## src/rtl/pipe_pkg.sv

```systemverilog
// Shared constants for the CPU pipeline registers: per-stage bundle widths,
// control bit positions, the bubble control value and the skid FSM encoding.
package pipe_pkg;

  localparam int DEF_DATA_W = 128;
  localparam int DEF_CTRL_W = 8;
  localparam int DEF_PC_W   = 32;

  localparam int FD_DATA_W = 32;
  localparam int FD_CTRL_W = 8;
  localparam int DE_DATA_W = 128;
  localparam int DE_CTRL_W = 8;
  localparam int EM_DATA_W = 72;
  localparam int EM_CTRL_W = 8;
  localparam int MW_DATA_W = 72;
  localparam int MW_CTRL_W = 8;

  localparam int CTRL_REGWRITE = 0;
  localparam int CTRL_MEMWRITE = 1;
  localparam int CTRL_MEMTOREG = 2;
  localparam int CTRL_SAVEIMM  = 3;
  localparam int CTRL_WRITEPC  = 4;

  // A bubble must never write registers or memory, so every control bit is 0.
  localparam logic [7:0] BUBBLE_CTRL_DEFAULT = 8'h00;

  typedef enum logic [1:0] {
    SKID_EMPTY = 2'd0,
    SKID_ONE   = 2'd1,
    SKID_TWO   = 2'd2
  } skid_state_t;

endpackage

```

## src/rtl/pipe_stage_reg_if.sv

```systemverilog
// Valid/ready stage link carrying the data bundle, control bundle and PC.
interface pipe_stage_reg_if #(
  parameter int DATA_W = 128,
  parameter int CTRL_W = 8,
  parameter int PC_W   = 32
);
  logic              valid;
  logic              ready;
  logic [DATA_W-1:0] data;
  logic [CTRL_W-1:0] ctrl;
  logic [PC_W-1:0]   pc;

  modport master (output valid, output data, output ctrl, output pc, input ready);
  modport slave  (input valid, input data, input ctrl, input pc, output ready);
endinterface

```

## src/rtl/pipe_skid_buf.sv

```systemverilog
// One-entry skid buffer and EMPTY/ONE/TWO FSM; tells the stage register when
// to load its main entry from the input or from the skid entry.
module pipe_skid_buf
  import pipe_pkg::*;
#(
  parameter int DATA_W = DEF_DATA_W,
  parameter int CTRL_W = DEF_CTRL_W,
  parameter int PC_W   = DEF_PC_W
) (
  input  logic              clk,
  input  logic              reset,
  input  logic              flush,
  input  logic              in_valid,
  input  logic [DATA_W-1:0] in_data,
  input  logic [CTRL_W-1:0] in_ctrl,
  input  logic [PC_W-1:0]   in_pc,
  input  logic              out_ready,
  output logic              in_ready,
  output logic              load_main_in,
  output logic              load_main_skid,
  output logic              drain,
  output logic [DATA_W-1:0] skid_data,
  output logic [CTRL_W-1:0] skid_ctrl,
  output logic [PC_W-1:0]   skid_pc
);

  skid_state_t state_q, state_d;
  logic        in_ready_q;
  logic        store_skid;
  logic        in_xfer, out_xfer;

  always_comb begin
    in_xfer        = in_valid && in_ready_q;
    out_xfer       = (state_q != SKID_EMPTY) && out_ready;
    state_d        = state_q;
    load_main_in   = 1'b0;
    load_main_skid = 1'b0;
    drain          = 1'b0;
    store_skid     = 1'b0;
    case (state_q)
      SKID_EMPTY: begin
        if (in_xfer) begin
          state_d      = SKID_ONE;
          load_main_in = 1'b1;
        end
      end
      SKID_ONE: begin
        if (in_xfer && !out_xfer) begin
          state_d    = SKID_TWO;
          store_skid = 1'b1;
        end else if (!in_xfer && out_xfer) begin
          state_d = SKID_EMPTY;
          drain   = 1'b1;
        end else if (in_xfer && out_xfer) begin
          load_main_in = 1'b1;
        end
      end
      SKID_TWO: begin
        if (out_xfer) begin
          state_d        = SKID_ONE;
          load_main_skid = 1'b1;
        end
      end
      default: state_d = SKID_EMPTY;
    endcase
    if (flush) begin
      state_d        = SKID_EMPTY;
      load_main_in   = 1'b0;
      load_main_skid = 1'b0;
      drain          = 1'b0;
      store_skid     = 1'b0;
    end
  end

  // in_ready comes straight from a flop so no combinational path reaches upstream.
  always_ff @(posedge clk) begin
    if (reset) begin
      state_q    <= SKID_EMPTY;
      in_ready_q <= 1'b1;
      skid_data  <= '0;
      skid_ctrl  <= '0;
      skid_pc    <= '0;
    end else begin
      state_q    <= state_d;
      in_ready_q <= (state_d != SKID_TWO);
      if (store_skid) begin
        skid_data <= in_data;
        skid_ctrl <= in_ctrl;
        skid_pc   <= in_pc;
      end
    end
  end

  assign in_ready = in_ready_q;

endmodule

```

## src/rtl/pipe_stage_reg.sv

```systemverilog
// Generic inter-stage pipeline register with valid/ready, flush and a bubble
// counter. Define PIPE_SKID_EN to add a skid entry and a registered in_ready.
module pipe_stage_reg
  import pipe_pkg::*;
#(
  parameter int              DATA_W      = DEF_DATA_W,
  parameter int              CTRL_W      = DEF_CTRL_W,
  parameter int              PC_W        = DEF_PC_W,
  parameter logic [CTRL_W-1:0] BUBBLE_CTRL = CTRL_W'(BUBBLE_CTRL_DEFAULT)
) (
  input  logic                    clk,
  input  logic                    reset,
  input  logic                    flush,
  pipe_stage_reg_if.slave         up,
  pipe_stage_reg_if.master        dn,
  output logic [31:0]             bubble_cnt
);

  logic              main_valid_q;
  logic [DATA_W-1:0] main_data_q;
  logic [CTRL_W-1:0] main_ctrl_q;
  logic [PC_W-1:0]   main_pc_q;
  logic [31:0]       bubble_cnt_q;

  logic              in_ready;
  logic              load_in, load_skid, drain;
  logic [DATA_W-1:0] skid_data;
  logic [CTRL_W-1:0] skid_ctrl;
  logic [PC_W-1:0]   skid_pc;

`ifdef PIPE_SKID_EN
  pipe_skid_buf #(
    .DATA_W (DATA_W),
    .CTRL_W (CTRL_W),
    .PC_W   (PC_W)
  ) u_skid (
    .clk            (clk),
    .reset          (reset),
    .flush          (flush),
    .in_valid       (up.valid),
    .in_data        (up.data),
    .in_ctrl        (up.ctrl),
    .in_pc          (up.pc),
    .out_ready      (dn.ready),
    .in_ready       (in_ready),
    .load_main_in   (load_in),
    .load_main_skid (load_skid),
    .drain          (drain),
    .skid_data      (skid_data),
    .skid_ctrl      (skid_ctrl),
    .skid_pc        (skid_pc)
  );
`else
  always_comb begin
    in_ready  = dn.ready || !main_valid_q;
    load_in   = up.valid && in_ready;
    drain     = main_valid_q && dn.ready && !load_in;
    load_skid = 1'b0;
    skid_data = '0;
    skid_ctrl = '0;
    skid_pc   = '0;
  end
`endif

  // Bubbles get BUBBLE_CTRL written into the register; data and PC keep their
  // last values since nothing downstream looks at them without valid.
  always_ff @(posedge clk) begin
    if (reset) begin
      main_valid_q <= 1'b0;
      main_data_q  <= '0;
      main_ctrl_q  <= BUBBLE_CTRL;
      main_pc_q    <= '0;
    end else if (flush) begin
      main_valid_q <= 1'b0;
      main_ctrl_q  <= BUBBLE_CTRL;
    end else if (load_skid) begin
      main_valid_q <= 1'b1;
      main_data_q  <= skid_data;
      main_ctrl_q  <= skid_ctrl;
      main_pc_q    <= skid_pc;
    end else if (load_in) begin
      main_valid_q <= 1'b1;
      main_data_q  <= up.data;
      main_ctrl_q  <= up.ctrl;
      main_pc_q    <= up.pc;
    end else if (drain) begin
      main_valid_q <= 1'b0;
      main_ctrl_q  <= BUBBLE_CTRL;
    end
  end

  always_ff @(posedge clk) begin
    if (reset) begin
      bubble_cnt_q <= '0;
    end else if (!main_valid_q && (bubble_cnt_q != 32'hFFFF_FFFF)) begin
      bubble_cnt_q <= bubble_cnt_q + 32'd1;
    end
  end

  assign up.ready   = in_ready;
  assign dn.valid   = main_valid_q;
  assign dn.data    = main_data_q;
  assign dn.ctrl    = main_ctrl_q;
  assign dn.pc      = main_pc_q;
  assign bubble_cnt = bubble_cnt_q;

endmodule

```

## src/flat_wrapper.sv

```systemverilog
// flat-port wrapper written by rule: the top's interface ports become plain ports
module pipe_stage_reg_flat import pipe_pkg::*;
#(
  parameter int              DATA_W      = DEF_DATA_W,
  parameter int              CTRL_W      = DEF_CTRL_W,
  parameter int              PC_W        = DEF_PC_W,
  parameter logic [CTRL_W-1:0] BUBBLE_CTRL = CTRL_W'(BUBBLE_CTRL_DEFAULT)
)
  (clk, reset, flush, bubble_cnt, up_valid, up_data, up_ctrl, up_pc, up_ready, dn_valid, dn_data, dn_ctrl, dn_pc, dn_ready);
  pipe_stage_reg_if #(.DATA_W(DATA_W), .CTRL_W(CTRL_W), .PC_W(PC_W)) up_i ();
  pipe_stage_reg_if #(.DATA_W(DATA_W), .CTRL_W(CTRL_W), .PC_W(PC_W)) dn_i ();
  input  logic clk;
  input  logic reset;
  input  logic flush;
  output logic [31:0] bubble_cnt;
  input wire logic [$bits(up_i.valid)-1:0] up_valid;
  input wire logic [$bits(up_i.data)-1:0] up_data;
  input wire logic [$bits(up_i.ctrl)-1:0] up_ctrl;
  input wire logic [$bits(up_i.pc)-1:0] up_pc;
  output wire logic [$bits(up_i.ready)-1:0] up_ready;
  output wire logic [$bits(dn_i.valid)-1:0] dn_valid;
  output wire logic [$bits(dn_i.data)-1:0] dn_data;
  output wire logic [$bits(dn_i.ctrl)-1:0] dn_ctrl;
  output wire logic [$bits(dn_i.pc)-1:0] dn_pc;
  input wire logic [$bits(dn_i.ready)-1:0] dn_ready;
  assign up_i.valid = up_valid;
  assign up_i.data = up_data;
  assign up_i.ctrl = up_ctrl;
  assign up_i.pc = up_pc;
  assign up_ready = up_i.ready;
  assign dn_valid = dn_i.valid;
  assign dn_data = dn_i.data;
  assign dn_ctrl = dn_i.ctrl;
  assign dn_pc = dn_i.pc;
  assign dn_i.ready = dn_ready;
  pipe_stage_reg #(.DATA_W(DATA_W), .CTRL_W(CTRL_W), .PC_W(PC_W), .BUBBLE_CTRL(BUBBLE_CTRL)) u_core (.clk(clk), .reset(reset), .flush(flush), .up(up_i), .dn(dn_i), .bubble_cnt(bubble_cnt));
endmodule
```

## config.mk

```make
export PLATFORM = ihp-sg13g2
export DESIGN_NAME = pipe_stage_reg_flat
export DESIGN_NICKNAME = d
export VERILOG_FILES = /design/src/rtl/pipe_pkg.sv /design/src/rtl/pipe_stage_reg_if.sv /design/src/rtl/pipe_skid_buf.sv /design/src/rtl/pipe_stage_reg.sv /design/src/flat_wrapper.sv
export SDC_FILE = /design/constraint.sdc
export NUM_CORES = 1
export LEC_CHECK = 0
export ABC_CLOCK_PERIOD_IN_PS = 2150
export CORE_MARGIN = 24
export CORE_UTILIZATION = 59
export DETAILED_ROUTE_END_ITERATION = 10
export DONT_BUFFER_PORTS = 1
export PLACE_DENSITY = 0.79
export SLEW_MARGIN = 10
export SYNTH_ARGS = -nofsm -noshare
export SYNTH_HDL_FRONTEND = slang
export SYNTH_SLANG_ARGS = --single-unit
```

## constraint.sdc

```tcl
create_clock -name clk -period 2.15 [get_ports clk]
set_clock_uncertainty 0.05 [all_clocks]
set_input_delay 0.1075 -clock clk [delete_from_list [all_inputs] [get_ports clk]]
set_output_delay 0.1075 -clock clk [all_outputs]
set_load 0.05 [all_outputs]
```

==> metrics.md, run 1 <==
| Metric | Value |
|---|---|
| Layout cell share with drive strength beyond 1 | 0.03833 |
| WHS Path Cells | 1 |
| Internal | 7.736 mW |
| Port bufs | 0 |
| RR Endpoint | u_core.dn.data[35] |
| Buf+Inv Stages, Crit Path | 6 |
| CP max FO | 8 |
| Total Routed Length | 64.96 mm |
| Setup TNS | 0 ps |
| R2R setup slack | approximately 27 ps |
| Outcome | finished with violations |
| Clock transition at the registers of the reported paths | 30 ps |
| Max-fanout violation count | 1 |
| 1st-pass router iterations | 5 |
| DP Wirelength | between 30 and 40 mm |
| Comb power frac | 0.074 |
| Hold slack final | -123.4 ps |
| Hold Path Sink | u_core.dn.data[23] |
| Die height | about 210 um |
| Crit Reg-Reg Startpoint | u_core.dn.valid |
| Post-route cell area | 24230 um2 |
| Flop pwr share | 0.580 |
| Die ar. | between 40000 and 50000 um2 |
| Largest stage delay, worst path | 470 ps |
| Required time worst endpoint | about 2300 ps |
| Drt via density | 6.991 |
| Mapped Cells | 959 |
| Crit. End Element | flip-flop |
| Syn Area/Cell | roughly 17 um2 |
| Crit path max-delay cell type | dlygate4sd3_1 |
| Non-Filler Instances | roughly 1500 |
| CTS H-tree lvls | 2 |
| WL Metal4 | 8.675 mm |
| Clk pwr share | 0.346 |
| CTS tree | built |
| Synthesis-stage register bit count | around 200 |
| HP Start | reset |
| Sw Ratio | 0.1949 |
| Wire length on Metal3 | 25.19 mm |
| Crit path DAT | ~2300 ps |
| Mapped cell area | 16220 um2 |
| Gr ovfl total | 0 |
| Final Util | 0.9002 |
| Worst-Skew Late Latency | 300 ps |
| DRC | 0 |
| Longest Clk Path Bufs | 3 |
| FMAX | 471.0 MHz |
| Most used cell, CP | buf_1 |
| Clk sinks | roughly 200 |
| Antenna fix cells | 0 |
| Vias in the first global route | roughly 9000 |
| Hold Violations, Final | 40 |
| Placed cell count | 1175 |
| CTS root buf | buf_8 |
| Net Sw Power | between 1.5 and 2 mW |
| Die Wd | 213.8 um |
| Worst min path class | input port to flip-flop |
| Synth cell types | 31 |
| RD Place Congestion | 0.6550 |
| Fin crit share | 0.9876 |
| Detail-routed net length per standard cell | 42.93 um |
| Initial antenna violation count | 0 |
| Setup Viol. Count Final | 0 |
| Row cnt | 43 |
| Largest net degree at the start of global routing | approximately 190 |
| Gr usage total | 0.1567 |
| Detail Route Antenna Nets | 0 |
| Area of the multi-input gates | 5770 um2 |
| Worst path depth | 10 |
| Starting Density | 0.6026 |
| Setup CP Type | input port to flip-flop |
| Metal2 wire length | 30.95 mm |
| Post-DP Area | 17830 um2 |
| Seq/Total Area, Yosys | 0.6070 |
| Core area | 26920 um2 |
| Yosys Warn Count | 1 |
| Failing checks | negative hold slack, max-fanout violations |
| Maximum VDD drop | 5.367 mV |
| First-pass GRT wire length | 78.48 mm |
| Worst Reg-to-Reg Cells | 9 |
| Final Net Count | 1684 |
| Initial DRC Count | around 1300 |
| Maximum Capacitance Violations | 0 |
| Crit path cell chain | dlygate4sd3_1 > nor2b_2 > inv_4 > nand3b_1 > buf_1 > buf_1 > buf_1 > nand2_1 > a21oi_1 > dlygate4sd3_1 |
| Slew margin rel. | 0.7736 |
| Area Overhead vs Synth | 49.37% |
| IO Count | about 380 |
| Cts bufs inserted | 31 |
| Slew Viols, Final | 0 |
| Leakage | 425.6 nW |
| Final Critical Period | 2123 ps |
| Fill cell count | 646 |
| PwrDens | 396.6 nW/um2 |
| Worst-margin pin slew | 567.8 ps |
| Detailed-route via count | roughly 11000 |
| Tap cells | 0 |
| Synth Flop Type | dfrbpq_1 |
| Startpoint Class | input port |
| Top delay family on crit path | buffers and inverters |
| FF+latch area | about 10000 um2 |
==> sequential cells by signal, indices dropped and copies added (netlist names) <==
register	cells
u_core.bubble_cnt	32
u_core.dn.data	128
u_core.dn.pc	32
u_core.dn.ctrl	8
u_core.dn.valid	1
==> final cells by class <==
type                       count  share of cell area
timing repair buffer         390              0.2334
clock buffer                  34             0.05916
inverter                      10            0.002471
tie                          201             0.06021
clock inverter                 1           0.0002247
multi-input combinational    676              0.2381
sequential                   201              0.4064
==> power by group through the flow <==
stage,clock (mW),sequential (mW),combinational [mW]
6_report,3.32,5.57,0.713
5_1_grt,3.41,5.58,0.749
4_1_cts,3.21,5.56,0.520
3_5_place_dp,0,5.60,0.264
3_3_place_gp,0,5.60,0.252
2_1_floorplan,0,5.55,0.223
==> worst max-delay path by stage <==
stage | start | endpoint | slack (ps)
floorplan | u_core.bubble_cnt[9] | u_core.bubble_cnt[4] | 650
global placement | u_core.bubble_cnt[2] | u_core.bubble_cnt[21] | 500
detailed placement | u_core.bubble_cnt[2] | u_core.bubble_cnt[21] | 470
CTS | u_core.dn.valid | u_core.dn.data[71] | 110
global route | u_core.dn.valid | u_core.dn.data[30] | -40
finish | dn_ready | u_core.dn.data[35] | 30
==> repair_timing <==
action / 4_1_cts / 5_1_grt
setup buffers: 0 / 1
hold buffers: 244 / 58
endpoints found under the setup margin: 0 / 65
resized for setup: 0 / 7
hold endpoints to repair: 193 / 69
==> logic make-up (layout without fill, tap and decap cells) <==
logic type,Yosys count,in the layout,synth area share
AOI/OAI and AO/OA,216,216,0.1249
xor gates and xnor gates,4,4,0.003579
buffers and inverters,81,435,0.03747
DFF,201,201,0.6070
muxes,2,2,0.002237
other,1,201,0.0004474
and+or+nand+nor,454,454,0.2243
==> Yosys cell counts, types with 2 or more instances <==
| cell type | n | area [um2] |
|---|---|---|
| a21o_1 | 2 | 25.40 |
| a21oi_1 | 187 | 1696 |
| a221oi_1 | 10 | 145.2 |
| and2_1 | 12 | 108.9 |
| and3_1 | 4 | 50.80 |
| and3_2 | 3 | 38.10 |
| and4_1 | 6 | 87.09 |
| buf_1 | 50 | 362.9 |
| buf_2 | 21 | 190.5 |
| dfrbpq_1 | 201 | 9847 |
| inv_1 | 10 | 54.43 |
| mux2_1 | 2 | 36.29 |
| nand2_1 | 341 | 2475 |
| nand2b_1 | 3 | 27.22 |
| nand3_1 | 10 | 90.72 |
| nand4_1 | 12 | 130.6 |
| nor2_1 | 27 | 196.0 |
| nor2b_1 | 4 | 36.29 |
| nor3_1 | 9 | 81.65 |
| nor3_2 | 3 | 48.99 |
| nor4_2 | 2 | 43.55 |
| o21ai_1 | 16 | 145.2 |
| or2_1 | 2 | 18.14 |
| or3_1 | 12 | 152.4 |
| or4_1 | 2 | 29.03 |
| xor2_1 | 3 | 43.55 |
==> per-stage QoR <==
stage	setup WS, ps	power, mW	hold WS (ps)
global placement	498.0	5.850	163.8
global route	-39.87	9.742	-6.990
detailed placement	467.1	5.864	168.1
finish	26.63	9.609	-123.4
CTS	114.6	9.286	-126.3
floorplan	651.3	5.776	163.3
==> metal layers <==
metal	share of wire	track usage	up-vias
Metal1	-	-	4265
Metal3	0.39	0.2133	1031
Metal4	0.13	0.02165	28
Metal5	0.0022	0.0006153	-
Metal2	0.48	0.4166	5253
==> cell usage in the layout, fill, tap and decap left out <==
| cell type | n |
|---|---|
| nor3_1 | 8 |
| a21oi_2 | 1 |
| nand2b_1 | 3 |
| nor2b_1 | 3 |
| dlygate4sd3_1 | 302 |
| inv_4 | 1 |
| buf_4 | 1 |
| buf_1 | 76 |
| a21oi_1 | 187 |
| nor4_2 | 2 |
| nand2_1 | 341 |
| or2_1 | 2 |
| inv_1 | 10 |
| and4_1 | 6 |
| mux2_1 | 2 |
| xnor2_1 | 1 |
| or4_1 | 2 |
| buf_2 | 7 |
| buf_8 | 9 |
| nor2_1 | 27 |
| a221oi_1 | 10 |
| or3_1 | 12 |
| and2_1 | 12 |
| nor2b_2 | 1 |
| nor3_2 | 4 |
| tiehi | 201 |
| dfrbpq_1 | 201 |
| and3_2 | 3 |
| nand4_1 | 12 |
| a21o_1 | 2 |
| nand3b_1 | 1 |
| buf_16 | 29 |
| nand3_1 | 10 |
| nor4_1 | 1 |
| xor2_1 | 3 |
| and3_1 | 4 |
| o21ai_1 | 16 |
No activity file was read; power rests on OpenSTA's default activity.
==> run 2, diff against run 1 <==
--- a/config.mk
+++ b/config.mk
@@ -6,11 +6,13 @@
 export NUM_CORES = 1
 export LEC_CHECK = 0
 export ABC_CLOCK_PERIOD_IN_PS = 2150
+export CELL_PAD_IN_SITES_DETAIL_PLACEMENT = 1
+export CELL_PAD_IN_SITES_GLOBAL_PLACEMENT = 1
 export CORE_MARGIN = 24
-export CORE_UTILIZATION = 59
+export CORE_UTILIZATION = 51
 export DETAILED_ROUTE_END_ITERATION = 10
 export DONT_BUFFER_PORTS = 1
-export PLACE_DENSITY = 0.79
+export PLACE_DENSITY_LB_ADDON = 0.1
 export SLEW_MARGIN = 10
 export SYNTH_ARGS = -nofsm -noshare
 export SYNTH_HDL_FRONTEND = slang
==> run 2 against run 1 <==
Against the previous run:
- area after synthesis did not move
- synthesized cell count did not move
- the flow now stops in global routing
==> metrics.md, run 2 <==
| Metric | Value |
|---|---|
| Stop Error | [ERROR DPL-0033] detailed placement checks failed during check placement. |
| Mapped Cells | approximately 960 |
| Dpl ws | 384.9 ps |
| XOR/XNOR Fraction of Synth Area | 0.003579 |
| Synth area leaders | dfrbpq_1 (61%), nand2_1 (15%), a21oi_1 (10%) |
| Post-synthesis mux area share | 0.002237 |
| Cts bufs inserted | 31 |
| Largest area contributor in the netlist | dfrbpq_1 |
| Post-CTS Hold Buffers | around 240 |
| Die Wd | approximately 230 um |
| Worst_ep kind | register input |
| Most frequent cell after synthesis | nand2_1 |
| Most instantiated cells after synthesis | nand2_1 (341), dfrbpq_1 (201), a21oi_1 (187), buf_1 (50), nor2_1 (27) |
| Setup Buffers After CTS | 0 |
| Initial antenna violation count | 0 |
| Yosys Warn Count | 1 |
| CTS H-tree lvls | 2 |
| Synth cell types | 31 |
| Longest Clk Path Bufs | 3 |
| Failing step | global routing |
| Compound-Gate Fraction of Synth Area | 0.1249 |
| RD Place Congestion | 0.6200 |
| Mapped cell area | 16220 um2 |
| Outcome | stopped before the end |
| Seq/Total Area, Yosys | 0.6070 |
| Starting Density | 0.5238 |
| Top-area cell type share of the netlist area | 0.6070 |
| Synthesis-stage register bit count | 201 |
| Die height | 226.3 um |
| IO Count | 375 |
| Syn Area/Cell | 16.91 um2 |
| Simple-Gate Fraction of Synth Area | 0.2243 |
| Placed cell count | 1174 |
| CTS root buf | buf_8 |
| Largest net degree at the start of global routing | 192 |
| Port bufs | 0 |
| DP Wirelength | 34.95 mm |
| Combinational family with the most area after synthesis | simple AND/OR/NAND/NOR gates |
| Row cnt | 46 |
| Synth Flop Type | dfrbpq_1 |
| Clk sinks | 201 |
| Crit. endpoint post-GRT repair | u_core.dn.data[40]$_SDFFE_PP0P_/D |
| # resized after CTS | 0 |
run 2: logic make-up after synthesis:
logic type                after synthesis
muxes                                   2
other                                   1
and+or+nand+nor                       454
xor gates and xnor gates                4
buffers and inverters                  81
AOI/OAI and AO/OA                     216
DFF                                   201
run 2: per-stage QoR:
stage          cell area [um2]  hold WS, ps    util
2_1_floorplan            17670        163.3       -
3_3_place_gp             17790        165.0  0.5745
3_5_place_dp             17800        168.1  0.5748
4_1_cts                  23200       -127.2  0.7494
==> run 3, diff against run 2 <==
--- a/config.mk
+++ b/config.mk
@@ -6,13 +6,11 @@
 export NUM_CORES = 1
 export LEC_CHECK = 0
 export ABC_CLOCK_PERIOD_IN_PS = 2150
-export CELL_PAD_IN_SITES_DETAIL_PLACEMENT = 1
-export CELL_PAD_IN_SITES_GLOBAL_PLACEMENT = 1
 export CORE_MARGIN = 24
-export CORE_UTILIZATION = 51
+export CORE_UTILIZATION = 40
 export DETAILED_ROUTE_END_ITERATION = 10
 export DONT_BUFFER_PORTS = 1
-export PLACE_DENSITY_LB_ADDON = 0.1
+export PLACE_DENSITY_LB_ADDON = 0.15
 export SLEW_MARGIN = 10
 export SYNTH_ARGS = -nofsm -noshare
 export SYNTH_HDL_FRONTEND = slang
==> run 3 against run 2 <==
Against the previous run:
- the flow now finishes, with violations (negative hold slack, max-fanout violations)
==> metrics.md, run 3 (synthesis results as in run 1) <==
| Metric | Value |
|---|---|
| Outcome | finished with violations |
| Failing checks | negative hold slack, max-fanout violations |
| Tap cells | 0 |
| Number of flip-flops under the largest register name | 128 |
| Setup CP Type | flip-flop to flip-flop |
| Tot Pwr | 9.441 mW |
| Most used cell, CP | buf_1 |
| Wire length on Metal3 | just over 20 mm |
| Row cnt | 52 |
| Port bufs | 0 |
| Top routing layer in use | Metal5 |
| Largest net degree at the start of global routing | between 150 and 200 |
| Worst min path class | input port to flip-flop |
| CP max FO | 8 |
| Crit path DAT | between 2000 and 2500 ps |
| Starting Density | 0.4103 |
| FMAX | 502.8 MHz |
| WL Metal4 | 2.189 mm |
| Slew Viols, Final | 0 |
| Detailed-route via count | 8684 |
| Initial DRC Count | 618 |
| Detail Route Antenna Nets | 0 |
| Drt via density | 5.683 |
| Non-Filler Instances | 1528 |
| Maximum VDD drop | around 9 mV |
| RR Endpoint | u_core.dn.pc[20] |
| Max-fanout violation count | 1 |
| Commonest non-fill, non-tap cell in the layout | nand2_1 |
| Gr ovfl total | 0 |
| Crit path cell chain | buf_1 > nor2b_2 > nor3_1 > buf_2 > buf_1 > buf_1 > nand2_1 > a21oi_1 > dlygate4sd3_1 |
| Hold slack final | -79.64 ps |
| WHS Path Cells | 1 |
| CTS H-tree lvls | 2 |
| Startpoint Class | flip-flop |
| Vias in the first global route | around 8100 |
| Setup Viol. Count Final | 0 |
| DP Wirelength | 32.83 mm |
| Final Util | 0.6190 |
| Slew margin rel. | 0.7777 |
| Leakage | between 1000 and 1500 nW |
| Crit path max-delay cell type | dlygate4sd3_1 |
| Antenna fix cells | 0 |
| 1st-pass router iterations | 4 |
| Hold Path Sink | u_core.dn.data[27] |
| R2R setup slack | 160 ps |
| Final Critical Period | 1989 ps |
| Maximum Capacitance Violations | 0 |
| IO Count | 375 |
| DRC | 0 |
| Total Routed Length | 48.33 mm |
| Longest Clk Path Bufs | 3 |
| RD Place Congestion | 0.6065 |
| Hold Violations, Final | 29 |
| Layout cell share with drive strength beyond 1 | 0.04123 |
| Required time worst endpoint | 2280 ps |
| Largest stage delay, worst path | 390 ps |
| Worst Reg-to-Reg Cells | 9 |
| Clk sinks | between 200 and 250 |
| Die height | ~250 um |
| Area Overhead vs Synth | 50.85% |
| Final Net Count | 1699 |
| Clock transition at the registers of the reported paths | ~30 ps |
| First-pass GRT wire length | 65.36 mm |
| Core area | 39530 um2 |
| Worst-Skew Late Latency | 300 ps |
| Crit Reg-Reg Startpoint | u_core.dn.valid |
| Die ar. | about 62000 um2 |
| Cts bufs inserted | 31 |
| Crit. End Element | flip-flop |
| HP Start | reset |
| Die Wd | around 250 um |
| Detail-routed net length per standard cell | 31.63 um |
| Commonest cells after routing, fill and taps aside | nand2_1 (341), dlygate4sd3_1 (317), dfrbpq_1 (201), tiehi (201), a21oi_1 (187) |
| CTS root buf | buf_8 |
| Metal2 wire length | 25.68 mm |
| Gr usage total | 0.09316 |
| Fin crit share | 0.9251 |
| Initial antenna violation count | 0 |
| Worst-margin pin slew | 557.3 ps |
| PwrDens | 385.8 nW/um2 |
| CTS tree | built |
| Placed cell count | 1175 |
==> run 3: report_power, final <==
part | switching, mW | total, mW | internal [mW]
sequential | 0.309 | 5.55 | 5.24
clock | 1.12 | 3.24 | 2.12
combinational | 0.263 | 0.649 | 0.386
==> run 3: how the worst max path moves through the flow <==
stage	endpoint	slack (ps)	startpoint
floorplan	u_core.bubble_cnt[4]	650	u_core.bubble_cnt[9]
global placement	u_core.dn.data[44]	420	u_core.dn.valid
detailed placement	u_core.dn.data[56]	380	u_core.dn.valid
CTS	u_core.dn.data[56]	20	u_core.dn.valid
global route	u_core.dn.pc[20]	-20	u_core.dn.valid
finish	u_core.dn.pc[20]	160	u_core.dn.valid
==> run 3: through the flow <==
stage                     worst slack [ps]  TNS (ps)  instance area [um2]
after floorplan                      651.3         0                17670
after global routing                -21.19    -42.25                24470
final                                161.0         0                24470
after CTS                            22.74         0                23260
after detailed placement             379.0         0                17830
after global placement               419.9         0                17820
==> run 3: cell type report <==
class | count | area, um2
sequential | 201 | 9847
tie | 201 | 1459
clock buffer | 34 | 1433
inverter | 10 | 54.43
multi-input combinational | 676 | 5763
fill | 1870 | 15060
clock inverter | 1 | 5.443
timing repair buffer | 405 | 5908
==> run 3: metal layers <==
metal,GRT usage,vias to the layer above
Metal1,-,4299
Metal2,0.2369,4100
Metal3,0.1447,282
Metal4,0.0006282,3
Metal5,0,-
==> run 3: critical path, delay by kind of cell, from the launching register on <==
family / cells / cell delay, ps
flip-flops: 1 / 230
buffers and inverters: 5 / 1110
AND/OR/NAND/NOR: 3 / 390
AO/OA/AOI/OAI: 1 / 80
==> run 3: what timing repair did <==
item                                    4_1_cts  5_1_grt
setup buffers                                 0        1
gates resized for setup                       0        7
endpoints found under the setup margin        0       98
endpoints found under the hold margin       193       71
hold buffers                                244       73
==> run 4, diff against run 3 <==
--- a/config.mk
+++ b/config.mk
@@ -5,7 +5,9 @@
 export SDC_FILE = /design/constraint.sdc
 export NUM_CORES = 1
 export LEC_CHECK = 0
+export ABC_AREA = 1
 export ABC_CLOCK_PERIOD_IN_PS = 2150
+export CORE_ASPECT_RATIO = 0.75
 export CORE_MARGIN = 24
 export CORE_UTILIZATION = 40
 export DETAILED_ROUTE_END_ITERATION = 10
==> run 4 against run 3 <==
Against the previous run:
- the flow now finishes without violations
- global-route usage shrank 0.28 points
- non-clock buffer count fell by 65
- combinational power fell by 6.0%
==> metrics.md, run 4 <==
| Metric | Value |
|---|---|
| Outcome | finished clean |
| IO Count | about 380 |
| CTS root buf | buf_8 |
| Top-area cell type share of the netlist area | 0.6127 |
| Worst Setup SP | u_core.bubble_cnt[0] |
| Maximum Capacitance Violations | 0 |
| Row cnt | 45 |
| Seq/Total Area, Yosys | 0.6127 |
| PwrDens | 423.4 nW/um2 |
| Initial DRC Count | 449 |
| Crit path DAT | 2220 ps |
| Slew margin rel. | 0.8130 |
| Most used cell, CP | buf_1 |
| Clock transition at the registers of the reported paths | 30 ps |
| FMAX | roughly 480 MHz |
| Worst min path class | input port to flip-flop |
| Required time worst endpoint | 2270 ps |
| Antenna fix cells | 0 |
| Setup CP Type | flip-flop to flip-flop |
| Die ar. | between 60000 and 70000 um2 |
| Die Wd | around 280 um |
| Crit. End Element | flip-flop |
| CP max FO | 3 |
| Drt via density | around 5.5 |
| Crit path max-delay cell type | dfrbpq_2 |
| Yosys Warn Count | 1 |
| Longest Clk Path Bufs | 3 |
| Layout cell share with drive strength beyond 1 | 0.04976 |
| Synth area leaders | dfrbpq_1 (61%), a21oi_1 (11%), o21ai_1 (9.1%) |
| WL Metal4 | around 1.7 mm |
| RSZ-0062 raised after global routing | yes |
| Largest stage delay, worst path | about 190 ps |
| Synth Flop Type | dfrbpq_1 |
| Gr ovfl total | 0 |
| CTS tree | built |
| Gr usage total | 0.09038 |
| Crit Reg-Reg Startpoint | u_core.bubble_cnt[0] |
| Buf+Inv Stages, Crit Path | 21 |
| Starting Density | 0.4084 |
| Detailed-route via count | between 8000 and 9000 |
| Port bufs | 0 |
| RD Place Congestion | 0.5917 |
| Metal2 wire length | around 23 mm |
| Area Overhead vs Synth | 41.04% |
| Slew Viols, Final | 0 |
| DRC | 0 |
| Syn Area/Cell | between 15 and 20 um2 |
| Maximum VDD drop | 10.53 mV |
| Commonest non-fill, non-tap cell in the layout | tiehi |
| Total Routed Length | 44.61 mm |
| Hold Violations, Final | 0 |
| Tap cells | 0 |
| Worst-margin pin slew | approximately 470 ps |
| Largest area contributor in the netlist | dfrbpq_1 |
| DP Wirelength | 34.17 mm |
| 1st-pass router iterations | 4 |
| Detail Route Antenna Nets | 0 |
| Synthesis-stage register bit count | 201 |
| Most frequent cell after synthesis | dfrbpq_1 |
| Setup Viol. Count Final | 0 |
| Number of flip-flops under the largest register name | between 100 and 150 |
| Initial antenna violation count | 0 |
| Synth cell types | 24 |
| Vias in the first global route | between 8000 and 9000 |
| Clk sinks | 201 |
| Startpoint Class | flip-flop |
| Hold slack final | 128.4 ps |
| Cts bufs inserted | 31 |
| Mapped Cells | a little under 1000 |
| Most instantiated cells after synthesis | dfrbpq_1 (201), inv_1 (196), a21oi_1 (189), o21ai_1 (161), nand2_1 (61) |
| Core area | 39350 um2 |
| Fin crit share | 0.9772 |
| Leakage | 1210 nW |
| Worst-Skew Late Latency | 300 ps |
| Top delay family on crit path | buffers and inverters |
| CTS H-tree lvls | 2 |
| Mapped cell area | 16070 um2 |
| Largest net degree at the start of global routing | 9 |
| Final Critical Period | 2101 ps |
| Max-fanout violation count | 0 |
| Detail-routed net length per standard cell | 30.00 um |
| Final Net Count | 1658 |
| Commonest cells after routing, fill and taps aside | tiehi (201), dfrbpq_1 (199), inv_1 (197), a21oi_1 (186), dlygate4sd3_1 (173) |
| Top routing layer in use | Metal5 |
| HP Start | flush |
| Final Util | 0.5760 |
| Wire length on Metal3 | 20.00 mm |
| First-pass GRT wire length | 62.76 mm |
| Die height | 221.6 um |
==> run 4: final timing paths <==
check                     endpoint  slack (ps)  cells after the start
max           u_core.bubble_cnt[2]          50                     25
max reg2reg   u_core.bubble_cnt[2]          50                     25
min reg2reg  u_core.bubble_cnt[19]         250                      2
min                u_core.dn.valid         130                      4
==> run 4: stage by stage <==
stage / power (mW) / TNS [ps] / cell area (um2) / setup WS [ps] / cells
6_report: 9.597 / 0 / 22670 / 49.06 / 1487
5_1_grt: 9.868 / -1489 / 22670 / -101.5 / 1487
4_1_cts: 9.626 / 0 / 22300 / 23.73 / 1454
3_5_place_dp: 6.182 / -179.6 / 18010 / -58.85 / 1244
3_3_place_gp: 6.174 / 0 / 18010 / 47.33 / 1244
2_1_floorplan: 6.019 / 0 / 17520 / 52.27 / 1178
==> run 4: cell type report <==
| type | count | area (um2) |
|---|---|---|
| Tie cell | 201 | 1459 |
| Inverter | 196 | 1067 |
| Sequential cell | 201 | 9850 |
| Multi-Input combinational cell | 514 | 4676 |
| Timing Repair Buffer | 340 | 4177 |
| Fill cell | 2037 | 16690 |
| Clock buffer | 34 | 1433 |
| Clock inverter | 1 | 5.443 |
==> run 4: worst register-to-register path, delay by kind of cell, from the launching register on <==
family | cells | stage delay [ps]
AO/OA/AOI/OAI | 1 | 80
XOR/XNOR | 1 | 100
buffers and inverters | 21 | 1410
flip-flops | 1 | 190
AND/OR/NAND/NOR | 2 | 150
==> run 4: report_power, final <==
| group | internal (mW) | switching [mW] |
|---|---|---|
| registers | 5.32 | 0.445 |
| logic | 0.291 | 0.319 |
| clock network | 2.12 | 1.10 |
| total | 7.73 | 1.87 |
==> run 4: cells by family (layout without fill, tap and decap cells) <==
| group | Yosys count | count (layout) | share of synthesized area |
|---|---|---|---|
| AOI/OAI and AO/OA | 359 | 359 | 0.2038 |
| other | 1 | 201 | 0.0004516 |
| xor gates and xnor gates | 6 | 6 | 0.005419 |
| buffers and inverters | 262 | 571 | 0.09878 |
| and+or+nand+nor | 149 | 149 | 0.07891 |
| DFF | 201 | 201 | 0.6127 |
==> run 4: timing repair <==
item | CTS | global route
gates cloned | 0 | 0
setup buffers | 2 | 34
setup endpoints to repair | 8 | 31
resized for setup | 1 | 24
pin swaps | 2 | 17
hold endpoints to repair | 177 | 0
hold buffers | 173 | 0
==> run 4: per-layer routing <==
metal / global-route usage / up-vias
Metal3: 0.1493 / 233
Metal5: 0 / -
Metal2: 0.2139 / 3718
Metal4: 0.005604 / 2
Metal1: - / 4156
